File: config.mk
export PLATFORM = asap7
export DESIGN_NAME = cla_pipe_addsub_flat
export DESIGN_NICKNAME = d
export VERILOG_FILES = /design/src/rtl/cla_pipe_addsub_if.sv /design/src/rtl/cla_pipe_addsub.sv /design/src/flat_wrapper.sv
export SDC_FILE = /design/constraint.sdc
export NUM_CORES = 1
export LEC_CHECK = 0
export BUFFER_PORTS_ARGS = -buffer_cell BUFx2_ASAP7_75t_R
export CORE_MARGIN = 0.5
export CORE_UTILIZATION = 50
export CORNER = WC
export DETAILED_ROUTE_END_ITERATION = 10
export GPL_ROUTABILITY_DRIVEN = 0
export PLACE_DENSITY = 0.73
export SLEW_MARGIN = 5
export SYNTH_ARGS = -nofsm -noshare
export SYNTH_HDL_FRONTEND = slang
export SYNTH_SLANG_ARGS = --single-unit
File: constraint.sdc
# times in ps, capacitances in fF
create_clock -name clk -period 710 [get_ports clk]
set_input_delay 35.5 -clock clk [delete_from_list [all_inputs] [get_ports clk]]
set_output_delay 35.5 -clock clk [all_outputs]
set_load 2 [all_outputs]
File: src/rtl/cla_pipe_addsub_if.sv
// Operand/result bus for the pipelined carry-lookahead adder/subtractor.
// The slave side is the adder; the master side is the operand source plus
// result consumer.
interface cla_pipe_addsub_if #(
    parameter int WIDTH = 32
);
    logic             in_valid;
    logic             in_ready;
    logic [WIDTH-1:0] a;
    logic [WIDTH-1:0] b;
    logic             cin;
    logic             sub;
    logic             out_valid;
    logic             out_ready;
    logic [WIDTH-1:0] sum;
    logic             cout;
    logic             of;

    modport master (
        output in_valid, a, b, cin, sub, out_ready,
        input  in_ready, out_valid, sum, cout, of
    );

    modport slave (
        input  in_valid, a, b, cin, sub, out_ready,
        output in_ready, out_valid, sum, cout, of
    );
endinterface

File: src/rtl/cla_pipe_addsub.sv
// Pipelined two's-complement adder/subtractor. The carry chain is cut into
// STAGES registered slices of WIDTH/STAGES bits, each built from 4-bit CLA
// groups. Stage k consumes the still-unprocessed upper operand bits delayed
// by the previous stage and hands its carry to stage k+1.
//
// Handshake (valid/ready): a beat moves on an edge where valid && ready are
// both 1. en = !out_valid || out_ready; the whole pipe advances only when en=1
// (global stall, bubbles are not collapsed). in_ready = en && !rst. While the
// output is stalled, sum/cout/of/out_valid hold.
module cla_pipe_addsub #(
    parameter int WIDTH  = 32,
    parameter int STAGES = 2
) (
    input  logic               clk,
    input  logic               rst,
    cla_pipe_addsub_if.slave   bus
);
    localparam int S      = WIDTH / STAGES;
    localparam int GROUPS = S / 4;

    // 4-bit lookahead group: returns {carry_out, sum[3:0]}.
    function automatic logic [4:0] cla4(input logic [3:0] x, input logic [3:0] y,
                                        input logic ci);
        logic [3:0] g;
        logic [3:0] p;
        logic [3:0] c;
        logic       grp_g;
        logic       grp_p;
        g     = x & y;
        p     = x ^ y;
        c[0]  = ci;
        c[1]  = g[0] | (p[0] & ci);
        c[2]  = g[1] | (p[1] & g[0]) | (p[1] & p[0] & ci);
        c[3]  = g[2] | (p[2] & g[1]) | (p[2] & p[1] & g[0]) | (p[2] & p[1] & p[0] & ci);
        grp_g = g[3] | (p[3] & g[2]) | (p[3] & p[2] & g[1]) | (p[3] & p[2] & p[1] & g[0]);
        grp_p = &p;
        return {grp_g | (grp_p & ci), p ^ c};
    endfunction

    logic en;

    for (genvar k = 0; k < STAGES; k++) begin : g_stage
        localparam int LO = k * S;

        logic [WIDTH-1:LO]  a_in;
        logic [WIDTH-1:LO]  bx_in;
        logic               c_in;
        logic               v_in;
        logic [S-1:0]       slice_sum;
        logic [GROUPS:0]    gc;
        logic [4:0]         grp;
        logic [LO+S-1:0]    sum_d;
        logic [LO+S-1:0]    sum_q;
        logic               carry_d;
        logic               carry_q;
        logic               valid_d;
        logic               valid_q;

        if (k == 0) begin : g_src
            // Condition operands: subtract is A + ~B + ~cin.
            always_comb begin
                a_in    = bus.a;
                bx_in   = bus.sub ? ~bus.b : bus.b;
                c_in    = bus.sub ? ~bus.cin : bus.cin;
                v_in    = bus.in_valid;
                sum_d   = slice_sum;
            end
        end else begin : g_chain
            // Pick up delayed operands, carry and partial sum from the previous slice.
            always_comb begin
                a_in    = g_stage[k-1].g_fwd.a_q;
                bx_in   = g_stage[k-1].g_fwd.bx_q;
                c_in    = g_stage[k-1].carry_q;
                v_in    = g_stage[k-1].valid_q;
                sum_d   = {slice_sum, g_stage[k-1].sum_q};
            end
        end

        // Add this slice with a chain of 4-bit lookahead groups.
        always_comb begin
            gc        = '0;
            grp       = '0;
            slice_sum = '0;
            gc[0]     = c_in;
            for (int j = 0; j < GROUPS; j++) begin
                grp                  = cla4(a_in[LO+j*4 +: 4], bx_in[LO+j*4 +: 4], gc[j]);
                slice_sum[j*4 +: 4]  = grp[3:0];
                gc[j+1]              = grp[4];
            end
            carry_d = gc[GROUPS];
            valid_d = v_in;
        end

        // Slice result registers; advance only on en, cleared by reset.
        always_ff @(posedge clk) begin
            if (rst) begin
                sum_q   <= '0;
                carry_q <= 1'b0;
                valid_q <= 1'b0;
            end else if (en) begin
                sum_q   <= sum_d;
                carry_q <= carry_d;
                valid_q <= valid_d;
            end
        end

        if (k < STAGES - 1) begin : g_fwd
            logic [WIDTH-1:LO+S] a_d;
            logic [WIDTH-1:LO+S] a_q;
            logic [WIDTH-1:LO+S] bx_d;
            logic [WIDTH-1:LO+S] bx_q;

            // Only the bits later slices still need are carried forward.
            always_comb begin
                a_d  = a_in[WIDTH-1:LO+S];
                bx_d = bx_in[WIDTH-1:LO+S];
            end

            // Delay line for the unprocessed upper operand bits.
            always_ff @(posedge clk) begin
                if (rst) begin
                    a_q  <= '0;
                    bx_q <= '0;
                end else if (en) begin
                    a_q  <= a_d;
                    bx_q <= bx_d;
                end
            end
        end else begin : g_last
            logic of_d;
            logic of_q;

            // Overflow: conditioned operand signs agree but the result sign differs.
            always_comb begin
                of_d = (a_in[WIDTH-1] == bx_in[WIDTH-1]) && (slice_sum[S-1] != a_in[WIDTH-1]);
            end

            // Overflow flag register, aligned with the final slice.
            always_ff @(posedge clk) begin
                if (rst) begin
                    of_q <= 1'b0;
                end else if (en) begin
                    of_q <= of_d;
                end
            end
        end
    end

    assign en            = !g_stage[STAGES-1].valid_q || bus.out_ready;
    assign bus.in_ready  = en && !rst;
    assign bus.out_valid = g_stage[STAGES-1].valid_q;
    assign bus.sum       = g_stage[STAGES-1].sum_q;
    assign bus.cout      = g_stage[STAGES-1].carry_q;
    assign bus.of        = g_stage[STAGES-1].g_last.of_q;
endmodule

File: src/flat_wrapper.sv
// flat-port wrapper written by rule: the top's interface ports become plain ports
module cla_pipe_addsub_flat 
#(
    parameter int WIDTH  = 32,
    parameter int STAGES = 2
)
  (clk, rst, bus_in_valid, bus_a, bus_b, bus_cin, bus_sub, bus_out_ready, bus_in_ready, bus_out_valid, bus_sum, bus_cout, bus_of);
  cla_pipe_addsub_if #(.WIDTH(WIDTH)) bus_i ();
  input  logic clk;
  input  logic rst;
  input wire logic [$bits(bus_i.in_valid)-1:0] bus_in_valid;
  input wire logic [$bits(bus_i.a)-1:0] bus_a;
  input wire logic [$bits(bus_i.b)-1:0] bus_b;
  input wire logic [$bits(bus_i.cin)-1:0] bus_cin;
  input wire logic [$bits(bus_i.sub)-1:0] bus_sub;
  input wire logic [$bits(bus_i.out_ready)-1:0] bus_out_ready;
  output wire logic [$bits(bus_i.in_ready)-1:0] bus_in_ready;
  output wire logic [$bits(bus_i.out_valid)-1:0] bus_out_valid;
  output wire logic [$bits(bus_i.sum)-1:0] bus_sum;
  output wire logic [$bits(bus_i.cout)-1:0] bus_cout;
  output wire logic [$bits(bus_i.of)-1:0] bus_of;
  assign bus_i.in_valid = bus_in_valid;
  assign bus_i.a = bus_a;
  assign bus_i.b = bus_b;
  assign bus_i.cin = bus_cin;
  assign bus_i.sub = bus_sub;
  assign bus_i.out_ready = bus_out_ready;
  assign bus_in_ready = bus_i.in_ready;
  assign bus_out_valid = bus_i.out_valid;
  assign bus_sum = bus_i.sum;
  assign bus_cout = bus_i.cout;
  assign bus_of = bus_i.of;
  cla_pipe_addsub #(.WIDTH(WIDTH), .STAGES(STAGES)) u_core (.clk(clk), .rst(rst), .bus(bus_i));
endmodule
[Word-level counts from Yosys, hierarchy flattened]
Index checks and enable logic that the tools add are counted.
W data, S select, Z words.
Storage, ports and cells
  input bits: 70
  flip-flop bits (word level): 85
  output and inout port bits: 36
  logic and storage cells: 252
Operators by class
  equality and inequality tests: 2
  multiplexer cells: 2
  bitwise gates (word level): 226
  reduce and logical (&&, ||, !) cells: 13
Operator list (count)
  $and A1 B1 Y1: 120
  $or A1 B1 Y1: 80
  $xor A4 B4 Y4: 16
  $and A4 B4 Y4: 8
  $mux W32: 1
  $not A32 Y32: 1
  $reduce_and A4 Y1: 8
  $logic_and A1 B1 Y1: 2
  $logic_not A1 Y1: 2
  $eq A1 B1 Y1: 1
  $logic_or A1 B1 Y1: 1
  $mux W1: 1
  $ne A1 B1 Y1: 1
  $not A1 Y1: 1

[Logic depth before layout (Yosys ltp)]
Gate-level depths: netlist of the first run.
  word-level depth: 15
  depth in mapped cells: 13
  mapped depth without buffers: 12

[Least setup slack after synthesis of the first run]
No wires, ideal clock.
  kind: reg2reg
  start point: register u_core.g_stage[0].g_fwd.bx_q[18] (netlist name)
  end point: register u_core.g_stage[1].sum_q[27] (netlist: u_core.bus.sum[27])
  buffers on the path: 1
  stages on the path, launching flop included: 12
  data arrival time: 574.6 ps
  period minus slack after synthesis: 602.2 ps
  library setup time: 27.6 ps
  data required time: 682.4 ps
  slack: 107.8 ps
  cell sequence: DFFHQNx1 -> XNOR2x2 -> OR4x1 -> OA211x2 -> OA21x2 -> INVx1 -> FAx1 -> MAJx2 -> MAJx2 -> XNOR2x2 -> OA211x2 -> BUFx2
On the way
  longest elaborated chain between the ends: 11
  elaborated cells between the ends (all ways): 18
  classes of those cells: bitwise: 17; reduce/logical: 1
Ends and longest elaborated chain
  from (decl): RTL line cla_pipe_addsub.sv:111  | logic [WIDTH-1:LO+S] bx_q;
  from (signal assigned): RTL line cla_pipe_addsub.sv:123  | bx_q <= '0;
  from (signal assigned): RTL line cla_pipe_addsub.sv:126  | bx_q <= bx_d;
  $and A4 B4 Y4 or $xor A4 B4 Y4 (tied branches): RTL line cla_pipe_addsub.sv:29, cla_pipe_addsub.sv:30
  $and A1 B1 Y1: RTL line cla_pipe_addsub.sv:35  | grp_g = g[3] | (p[3] & g[2]) | (p[3] & p[2] & g[1]) | (p[3] & p[2] & p[1] & g[0]);
  $or A1 B1 Y1 or $and A1 B1 Y1 (tied branches) (2 in a row): RTL line cla_pipe_addsub.sv:35
  $or A1 B1 Y1: RTL line cla_pipe_addsub.sv:35
  $or A1 B1 Y1 (*): RTL line cla_pipe_addsub.sv:37  | return {grp_g | (grp_p & ci), p ^ c};
  $and A1 B1 Y1 (*): RTL line cla_pipe_addsub.sv:37
  $or A1 B1 Y1 (*): RTL line cla_pipe_addsub.sv:37
  $and A1 B1 Y1 (*): RTL line cla_pipe_addsub.sv:34  | c[3] = g[2] | (p[2] & g[1]) | (p[2] & p[1] & g[0]) | (p[2] & p[1] & p[0] & ci);
  $or A1 B1 Y1 (*): RTL line cla_pipe_addsub.sv:34
  $xor A4 B4 Y4 (*): RTL line cla_pipe_addsub.sv:37
  to (signal assigned): RTL line cla_pipe_addsub.sv:101  | sum_q <= sum_d;
  to (decl): RTL line cla_pipe_addsub.sv:53  | logic [LO+S-1:0] sum_q;
Every way passes the cells marked *; elsewhere a longest branch is shown, timed or not.
A chain may end at the register's enable or synchronous reset.

[Worst setup path in the final report of the first run]
  start point: register u_core.g_stage[0].g_fwd.a_q[18] (netlist name)
  end point: register u_core.g_stage[1].sum_q[27] (netlist: u_core.bus.sum[27])
On the way
  longest elaborated chain between the ends: 11
  elaborated cells between the ends (all ways): 18
  classes of those cells: bitwise: 17; reduce/logical: 1
Ends and longest elaborated chain
  from (decl): RTL line cla_pipe_addsub.sv:109  | logic [WIDTH-1:LO+S] a_q;
  from (signal assigned): RTL line cla_pipe_addsub.sv:122  | a_q <= '0;
  from (signal assigned): RTL line cla_pipe_addsub.sv:125  | a_q <= a_d;
  $and A4 B4 Y4 or $xor A4 B4 Y4 (tied branches): RTL line cla_pipe_addsub.sv:29, cla_pipe_addsub.sv:30
  $and A1 B1 Y1: RTL line cla_pipe_addsub.sv:35
  $or A1 B1 Y1 or $and A1 B1 Y1 (tied branches) (2 in a row): RTL line cla_pipe_addsub.sv:35
  $or A1 B1 Y1: RTL line cla_pipe_addsub.sv:35
  $or A1 B1 Y1 (*): RTL line cla_pipe_addsub.sv:37
  $and A1 B1 Y1 (*): RTL line cla_pipe_addsub.sv:37
  $or A1 B1 Y1 (*): RTL line cla_pipe_addsub.sv:37
  $and A1 B1 Y1 (*): RTL line cla_pipe_addsub.sv:34
  $or A1 B1 Y1 (*): RTL line cla_pipe_addsub.sv:34
  $xor A4 B4 Y4 (*): RTL line cla_pipe_addsub.sv:37
Marks and branches as above.

==> results of run 1 <==
==> repair_timing <==
action | in CTS | in global routing
endpoints found under the hold margin | 18 | 0
hold buffers | 18 | 0
gates resized for setup | 0 | 0
==> worst max-delay path, delay by kind of cell (launching register included) <==
family	cells	cell delay [ps]
AO/OA/AOI/OAI	3	141
adder cells (fa/ha/maj)	3	138
XOR/XNOR	2	114
flip-flops	1	110
AND/OR/NAND/NOR	1	54
buffers and inverters	1	21
==> final cells by class <==
class | instances | share of cell area, %
Timing Repair Buffer | 129 | 10.4
Multi-Input combinational cell | 424 | 54.4
Sequential cell | 85 | 27.0
Clock buffer | 14 | 1.83
Inverter | 70 | 3.36
Tap cell | 96 | 3.05
==> state kept, by name, summed over array words and instances, names as in the netlist <==
signal                     count
u_core.g_stage.carry_q         1
u_core.bus.of                  1
u_core.g_stage.g_fwd.a_q      16
u_core.bus.cout                1
u_core.g_stage.g_fwd.bx_q     16
u_core.g_stage.valid_q         1
u_core.bus.sum                32
u_core.g_stage.sum_q          16
u_core.bus.out_valid           1
==> routing by layer <==
metal  share of wire, %  vias to the layer above
M3                   49                      223
M4                  7.0                       61
M5                  3.2                        0
M2                   40                     2991
M6                    0                        0
M1                    -                     2248
M7                    0                        -
==> cell usage in the layout (no fill, tap or decap) <==
master    Yosys  final
AND2x2       26     26
BUFx6f        3      1
AO32x1        1      1
AND3x1        6      6
XNOR2x2      41     41
BUFx10        1      3
BUFx4         0      9
FAx1          9      9
OAI21x1      12     12
AO22x1        1      1
XNOR2x1       3      3
DFFHQNx1     85     85
AND4x1        1      1
OR3x1        15     15
INVx2         1      2
NOR2x1       11     11
OAI22x1       1      1
BUFx3         0      1
AOI21x1       7      7
MAJx2        15     15
AO21x1       20     20
OA22x2        3      3
OA21x2       15     15
AOI22x1       2      2
INVx1        69     68
OA31x2        3      3
BUFx2        99    127
BUFx5         0      2
OA211x2      89     89
XOR2x2       41     41
OR4x1         2      2
NAND2x1      75     75
OR2x2        15     15
AOI211x1      3      3
AO221x1       7      7
==> kinds of logic after synthesis <==
family	Yosys count	synth area share [%]
XOR/XNOR	85	16.0
flip-flops	85	28.9
AO/OA/AOI/OAI	164	22.4
adder cells (fa/ha/maj)	24	4.44
buffers and inverters	173	12.8
AND/OR/NAND/NOR	151	15.5
==> through the flow <==
step | util, % | total power, mW
CTS | 54.5 | 0.322
global route | 54.5 | 0.331
global placement | 52.7 | 0.254
detailed placement | 52.7 | 0.256
floorplan | - | 0.246
finish | 54.5 | 0.320
==> path summary, 6_finish.rpt <==
kind / cells past startpoint / to / slack (ps) / from
setup reg to reg: 10 / u_core.bus.sum[27]$_SDFFE_PP0P_ / 110 / u_core.g_stage[0].g_fwd.a_q[18]$_SDFFE_PP0P_
hold reg to reg: 1 / u_core.bus.out_valid$_SDFFE_PP0P_ / 82 / u_core.g_stage[0].valid_q$_SDFFE_PP0P_
hold / removal: 4 / u_core.g_stage[0].sum_q[6]$_SDFFE_PP0P_ / 10 / bus_out_ready
setup / recovery: 10 / u_core.bus.sum[27]$_SDFFE_PP0P_ / 110 / u_core.g_stage[0].g_fwd.a_q[18]$_SDFFE_PP0P_
==> power by group through the flow <==
| stage | logic [mW] | clock network (mW) | registers (mW) |
|---|---|---|---|
| 2_1_floorplan | 0.101 | 0 | 0.144 |
| 3_3_place_gp | 0.109 | 0 | 0.146 |
| 3_5_place_dp | 0.110 | 0 | 0.146 |
| 4_1_cts | 0.111 | 0.0690 | 0.142 |
| 5_1_grt | 0.117 | 0.0724 | 0.142 |
| 6_report | 0.111 | 0.0681 | 0.141 |
==> flow_metrics.tcl, run 1 <==
set metrics [dict create \
    status "finished clean" \
    multi_input_area_um2 49.9 \
    yosysMostFrequentCell "BUFx2" \
    ir_drop_mv 0.935 \
    synth_cells 682 \
    area_growth_pct 7.25 \
    postRouteAntennaNets 0 \
    dp.cells 786 \
    coreArea_um2 169 \
    nNetsFinal 798 \
    clock.fmax_ghz 1.67 \
    setup_violations 0 \
    p_sw_share_pct 28.2 \
    finalNonFillerCells 818 \
    cts_max_level 3 \
    synth_common_cells "BUFx2 (99), OA211x2 (89), DFFHQNx1 (85)" \
    final_layout_size_suffix_gt1_share_pct 54.4 \
    slowest_delay_ps 110 \
    wl_um 1390 \
    setup_tns_ps 0 \
    post-place-ws_ps 88.7 \
    slew_violations 0 \
    setup_slack_ps 110 \
    p_clk_share_pct 21.3 \
    cts.clk_slew.worst_paths_ps 36 \
    grt_use_total_pct 8.94 \
    hold-worst-slack_ps 10.2 \
    syn_area_um2 85.7 \
    num_antenna_cells 0 \
    post-cts-setup-buffers 0 \
    drt_first_pass_iters 3 \
    grt_pass1_vias 5424 \
    seqPwrFrac_pct 44.2 \
    powerDensity_nw_per_um2 3490 \
    design_area_um2 91.9 \
    cellLeakagePower_nw 1030 \
    seq_area_frac_synth_pct 28.9 \
    cp_max_fo 4 \
    top_usage_layer "M2" \
    synth_area_leaders "DFFHQNx1 (29%), OA211x2 (12%), BUFx2 (8.4%), XNOR2x2 (7.7%), XOR2x2 (7.7%)" \
    yosysTopAreaCell "DFFHQNx1" \
    critPathCaptureType "register" \
    required_ps 781 \
    grtUsagem2_pct 20.4 \
    critical_path_arrival_ps 671 \
    maxCapViolations 0 \
    cts_buffer_depth 2 \
    finClkSkew_ps 7.17 \
    chipWidth_um 14.1 \
    numPortBuffers 105 \
    netlist-cell-type-count 32 \
    ys_ff_latch 85 \
    fill_cells 871 \
    grt_use_m3_pct 18.6 \
    cts_root_buffer "BUFx4" \
    ff_latch_area_um2 24.8 \
    period_needed_ps 600 \
    crit_type "reg2reg" \
    placed_cell_area_um2 88.9 \
    cp-start-kind "register" \
    intPower_mw 0.229 \
    period_share_pct 84.5 \
    fp.dieH_um 14.1 \
    clk_latency_ps 93 \
    tightest_slew_ps 216 \
    io_pins 106 \
    dr_total_vias 5523 \
    wl_per_cell_um 1.70 \
    die-area_um2 198 \
    ys_warn_count 1 \
    synth_ff_type "DFFHQNx1" \
    avgSynthCellArea_um2 0.126 \
    grt_pass1_wl_um 2340 \
    tritoncts.num_buffers 9 \
    path_cells "XNOR2x2 -> OR4x1 -> OA211x2 -> OA21x2 -> INVx1 -> FAx1 -> MAJx2 -> MAJx2 -> XNOR2x2 -> OA211x2" \
    clkSinkCount 85 \
    drt-m2-wl_um 560 \
    combPwrFrac_pct 34.6 \
    cts_tree "built" \
    route.m4.wl_um 97 \
    rsz0062_at_grt "no" \
    power.switching_mw 0.0905 \
    hpwl_um 1050 \
    grt_max_degree 50 \
    hold_path.class "in2reg" \
    hold_violations 0 \
    m4_usage_pct 1.84 \
    drt_iter0_drc 144 \
    async_flop_share_pct 0 \
    synth_top_area_share_pct 28.9 \
    max-slew-margin-rel_pct 32.6 \
    num_rows 48 \
    drc 0 \
    vias_per_cell 6.75 \
    gr-total-overflow 0 \
    syn_nets 761 \
    wl_m3_um 686 \
    critPathSlowestCell "DFFHQNx1" \
    start_util_pct 50.8 \
]
Power figures use the tool's default switching activity.
==> run 2, diff against run 1 <==
- clock period: 710 -> 570 ps (I/O delays scaled with it)
==> run 2 against run 1 <==
- the flow now finishes with violations (setup timing)
- clock skew down 1.1 ps
- routed wire length up 6.3%
- maximum frequency up 5.1%
- non-clock buffer count up 31
- sequential share of layout area down 0.73 points
- global-route usage up 0.39 points
- via count up 4.2%
==> flow_metrics.tcl, run 2 (synthesized netlist as in run 1, its figures left out) <==
set metrics [dict create \
    setup_violations 1 \
    hold_path.class "in2reg" \
    wl_m3_um 710 \
    period_share_pct 100 \
    slew_violations 0 \
    fp.dieH_um 14.1 \
    route.m4.wl_um 110 \
    postRouteAntennaNets 0 \
    crit_type "reg2reg" \
    drt_first_pass_iters 4 \
    cts.repair.resized 0 \
    num_rows 48 \
    io_pins 106 \
    worst-path-buf-inv 1 \
    r2r_setup_slack_ps -0.6 \
    clk_latency_ps 94 \
    powerDensity_nw_per_um2 4400 \
    area_growth_pct 10.2 \
    power.total_mw 0.415 \
    nNetsFinal 829 \
    wl_per_cell_um 1.73 \
    slowest_delay_ps 101 \
    tritoncts.num_buffers 9 \
    critPathSlowestCell "DFFHQNx1" \
    vias_per_cell 6.76 \
    grt_pass1_vias 5481 \
    cts.clk_slew.worst_paths_ps 39 \
    cts_root_buffer "BUFx4" \
    chipWidth_um 14.1 \
    hpwl_um 1100 \
    path_cells "XNOR2x2 -> OR4x1 -> OA211x2 -> OA21x2 -> INVx2 -> FAx1 -> MAJx2 -> MAJx2 -> XNOR2x2 -> OA211x2" \
    critical_path_arrival_ps 643 \
    rsz0062_at_grt "yes" \
    clkSinkCount 85 \
    max-slew-margin-rel_pct 20.3 \
    final_common_cell "BUFx2" \
    num_antenna_cells 0 \
    grt_use_total_pct 9.32 \
    maxCapViolations 0 \
    path_delay_family "compound AO/OA/AOI/OAI gates" \
    critPathCaptureType "register" \
    cts_tree "built" \
    final_layout_size_suffix_gt1_share_pct 56.6 \
    dr_total_vias 5755 \
    period_needed_ps 571 \
    placed_cell_area_um2 90.0 \
    gr-total-overflow 0 \
    cp-start-kind "register" \
    layout_common_cells "BUFx2 (158), OA211x2 (89), DFFHQNx1 (85)" \
    clock.fmax_ghz 1.75 \
    coreArea_um2 169 \
    die-area_um2 198 \
    cp_max_fo 4 \
    tightest_slew_ps 255 \
    start_util_pct 50.8 \
    drt_iter0_drc 153 \
    setup_slack_ps -0.555 \
    ir_drop_mv 1.48 \
    wl_um 1480 \
    drt-m2-wl_um 600 \
    drc 0 \
    finalNonFillerCells 851 \
    dp.cells 802 \
    hold_violations 0 \
    largest_reg_flops 32 \
    design_area_um2 94.4 \
    required_ps 643 \
    cts_max_level 3 \
    finClkSkew_ps 6.02 \
    cts_buffer_depth 2 \
    status "finished, violations left" \
    grt_max_degree 67 \
    grt_pass1_wl_um 2400 \
    violations "setup timing" \
    numPortBuffers 105 \
    cellLeakagePower_nw 1070 \
]
## run 2: worst register-to-register path, stage by stage (launching register included)
cell      delay (ps)
DFFHQNx1         101
XNOR2x2           66
OR4x1             55
OA211x2           62
OA21x2            48
INVx2             15
FAx1              29
MAJx2             51
MAJx2             46
XNOR2x2           43
OA211x2           36
## run 2: cell type report
cell class	count	area, µm²
Multi-Input combinational cell	424	49.9
Fill cell	901	74.2
Inverter	70	3.11
Clock inverter	1	0.102
Sequential cell	85	24.8
Timing Repair Buffer	160	11.8
Clock buffer	15	1.90
Tap cell	96	2.80
## run 2: worst paths after layout
path	startpoint	depth (start not counted)	to
worst max-delay path	u_core.g_stage[0].g_fwd.a_q[19]$_SDFFE_PP0P_	10	u_core.bus.sum[27]$_SDFFE_PP0P_
worst min-delay path	rst	4	u_core.g_stage[0].sum_q[10]$_SDFFE_PP0P_
worst max register to register	u_core.g_stage[0].g_fwd.a_q[19]$_SDFFE_PP0P_	10	u_core.bus.sum[27]$_SDFFE_PP0P_
worst min register to register	u_core.g_stage[0].valid_q$_SDFFE_PP0P_	1	u_core.bus.out_valid$_SDFFE_PP0P_
## run 2: per-layer routing
layer,GRT usage (%),vias to the layer above,share of wire [%]
M7,0,-,0
M6,0,0,0
M5,3.02,0,3.7
M4,2.05,83,7.5
M3,18.4,290,48
M2,22.0,3067,41
M1,-,2315,-
## run 2: what timing repair did
action | CTS | global route
gates cloned | 0 | 0
hold buffers | 18 | 9
endpoints found under the hold margin | 20 | 9
endpoints found under the setup margin | 1 | 2
pin swaps | 1 | 4
setup buffers | 3 | 3
## run 2: report_power, final
group / total, mW / switching, mW / internal (mW)
Sequential: 0.175 / 0.0127 / 0.162
Clock: 0.0972 / 0.0480 / 0.0491
Combinational: 0.143 / 0.0586 / 0.0835
## run 2: through the flow
step	hold slack (ps)	setup WS, ps	util (%)	TNS, ps
floorplan	47.0	-18.2	-	-18.2
global placement	74.1	6.72	53.4	0
detailed placement	75.4	-8.09	53.4	-9.08
CTS	0.513	0.816	55.5	0
global route	2.09	-11.5	56.0	-11.5
finish	8.50	-0.555	56.0	-0.555
==> run 3, diff against run 2 <==
- CORE_UTILIZATION: 50 -> 58
- GPL_TIMING_DRIVEN: not set -> 1
- PLACE_DENSITY: 0.73 -> 0.83
==> run 3 against run 2 <==
- the run still ends with setup timing unresolved
- combinational power barely moved
- die area fell by 13%
- global-route usage rose by 0.84 points
- first-iteration DRC count down 23%
- clock power decreased by 6.4%
==> flow_metrics.tcl, run 3 (synthesized netlist as in run 1, its figures left out) <==
set metrics [dict create \
    layout_common_cells "BUFx2 (152), OA211x2 (89), DFFHQNx1 (85)" \
    cp_max_fo 4 \
    finClkSkew_ps 6.72 \
    gr-total-overflow 0 \
    chipWidth_um 13.2 \
    status "finished, violations left" \
    maxCapViolations 0 \
    cts_root_buffer "BUFx4" \
    clkSinkCount 85 \
    grt_pass1_vias 5541 \
    power.total_mw 0.409 \
    path_cells "XNOR2x2 -> OR4x1 -> OA211x2 -> OA21x2 -> INVx2 -> FAx1 -> MAJx2 -> MAJx2 -> XNOR2x2 -> OA211x2" \
    area_growth_pct 9.46 \
    clock.fmax_ghz 1.74 \
    cp-start-kind "register" \
    powerDensity_nw_per_um2 4360 \
    setup_violations 1 \
    fin_util_pct 65.2 \
    hold_path.class "in2reg" \
    tritoncts.num_buffers 9 \
    vias_per_cell 6.89 \
    drc 0 \
    clk_latency_ps 95 \
    critical_path_arrival_ps 646 \
    violations "setup timing" \
    slew_violations 0 \
    wl_per_cell_um 1.66 \
    critPathSlowestCell "DFFHQNx1" \
    coreArea_um2 144 \
    hpwl_um 1050 \
    cts.clk_slew.worst_paths_ps 37 \
    placed_cell_area_um2 89.6 \
    dr_total_vias 5771 \
    postRouteAntennaNets 0 \
    max-slew-margin-rel_pct 23.3 \
    r2r_setup_slack_ps -3 \
    critPathCaptureType "register" \
    crit_type "reg2reg" \
    largest_reg_flops 32 \
    num_rows 44 \
    cellLeakagePower_nw 1060 \
    path_delay_family "compound AO/OA/AOI/OAI gates" \
    setup_slack_ps -3.21 \
    design_area_um2 93.8 \
    final_layout_size_suffix_gt1_share_pct 56.3 \
    required_ps 643 \
    wl_um 1390 \
    cts_tree "built" \
    start_util_pct 59.6 \
    cts_max_level 3 \
    num_antenna_cells 0 \
    worst-path-buf-inv 1 \
    ir_drop_mv 1.89 \
    numPortBuffers 105 \
    grt_pass1_wl_um 2360 \
    final_common_cell "BUFx2" \
    die-area_um2 173 \
    nNetsFinal 824 \
    period_needed_ps 573 \
    hold-worst-slack_ps 5.18 \
    period_share_pct 101 \
    rsz0062_at_grt "yes" \
    io_pins 106 \
    cts_buffer_depth 2 \
    slowest_delay_ps 101 \
    grt_max_degree 79 \
    drt_first_pass_iters 4 \
    tightest_slew_ps 246 \
    hold_violations 0 \
    grt_use_total_pct 10.2 \
    fp.dieH_um 13.2 \
    drt_iter0_drc 118 \
]
## run 3: changes by cell type in the layout (fill, tap and decap cells not counted), sizes merged
cell  before  now
INV       71   72
BUF      175  169
## run 3: cell type report
class,count,area [µm²]
tap,88,2.57
clock inverter,2,0.146
fill,749,49.9
sequential,85,24.8
clock buffer,14,1.74
timing repair buffer,155,11.5
multi-input combinational,424,49.9
inverter,70,3.11
## run 3: metrics by stage
step	TNS (ps)	worst slack, ps	instances
after floorplan	-18.2	-18.2	682
after global placement	0	4.27	791
after detailed placement	-11.0	-9.11	791
after CTS	-3.77	-3.77	829
after global routing	-21.6	-21.6	838
final	-3.21	-3.21	838
## run 3: worst paths after layout
check,startpoint,to,depth (start not counted)
worst max-delay path,u_core.g_stage[0].g_fwd.bx_q[19]$_SDFFE_PP0P_,u_core.bus.sum[27]$_SDFFE_PP0P_,10
worst max register to register,u_core.g_stage[0].g_fwd.bx_q[19]$_SDFFE_PP0P_,u_core.bus.sum[27]$_SDFFE_PP0P_,10
worst min-delay path,rst,u_core.bus.cout$_SDFFE_PP0P_,4
worst min register to register,u_core.g_stage[0].valid_q$_SDFFE_PP0P_,u_core.bus.out_valid$_SDFFE_PP0P_,1
## run 3: power by group
part	leakage, nW	switching (mW)	total, mW	internal (mW)
combinational	789	0.0586	0.143	0.0833
clock	32.5	0.0462	0.0910	0.0447
sequential	241	0.0127	0.175	0.162
## run 3: repair_timing
action,CTS,global route
endpoints found under the setup margin,1,4
cloned,0,0
gates resized for setup,0,0
setup buffers,4,1
hold endpoints to repair,20,8
pin swaps,0,4
hold buffers,18,8
## run 3: routing by layer
| layer | track usage [%] | vias to the layer above | share of wire [%] | routed length [µm] |
|---|---|---|---|---|
| M6 | 0 | 0 | 0 | 0 |
| M3 | 20.1 | 323 | 48 | 672 |
| M2 | 23.3 | 3067 | 39 | 544 |
| M5 | 3.66 | 0 | 4.0 | 56 |
| M1 | - | 2303 | - | - |
| M7 | 0 | - | 0 | 0 |
| M4 | 2.34 | 78 | 8.5 | 119 |
## run 3: tightest hold or removal path: cells and delay by family
kind,cells,cell delay [ps]
buffers and inverters,2,54
AO/OA/AOI/OAI,2,41
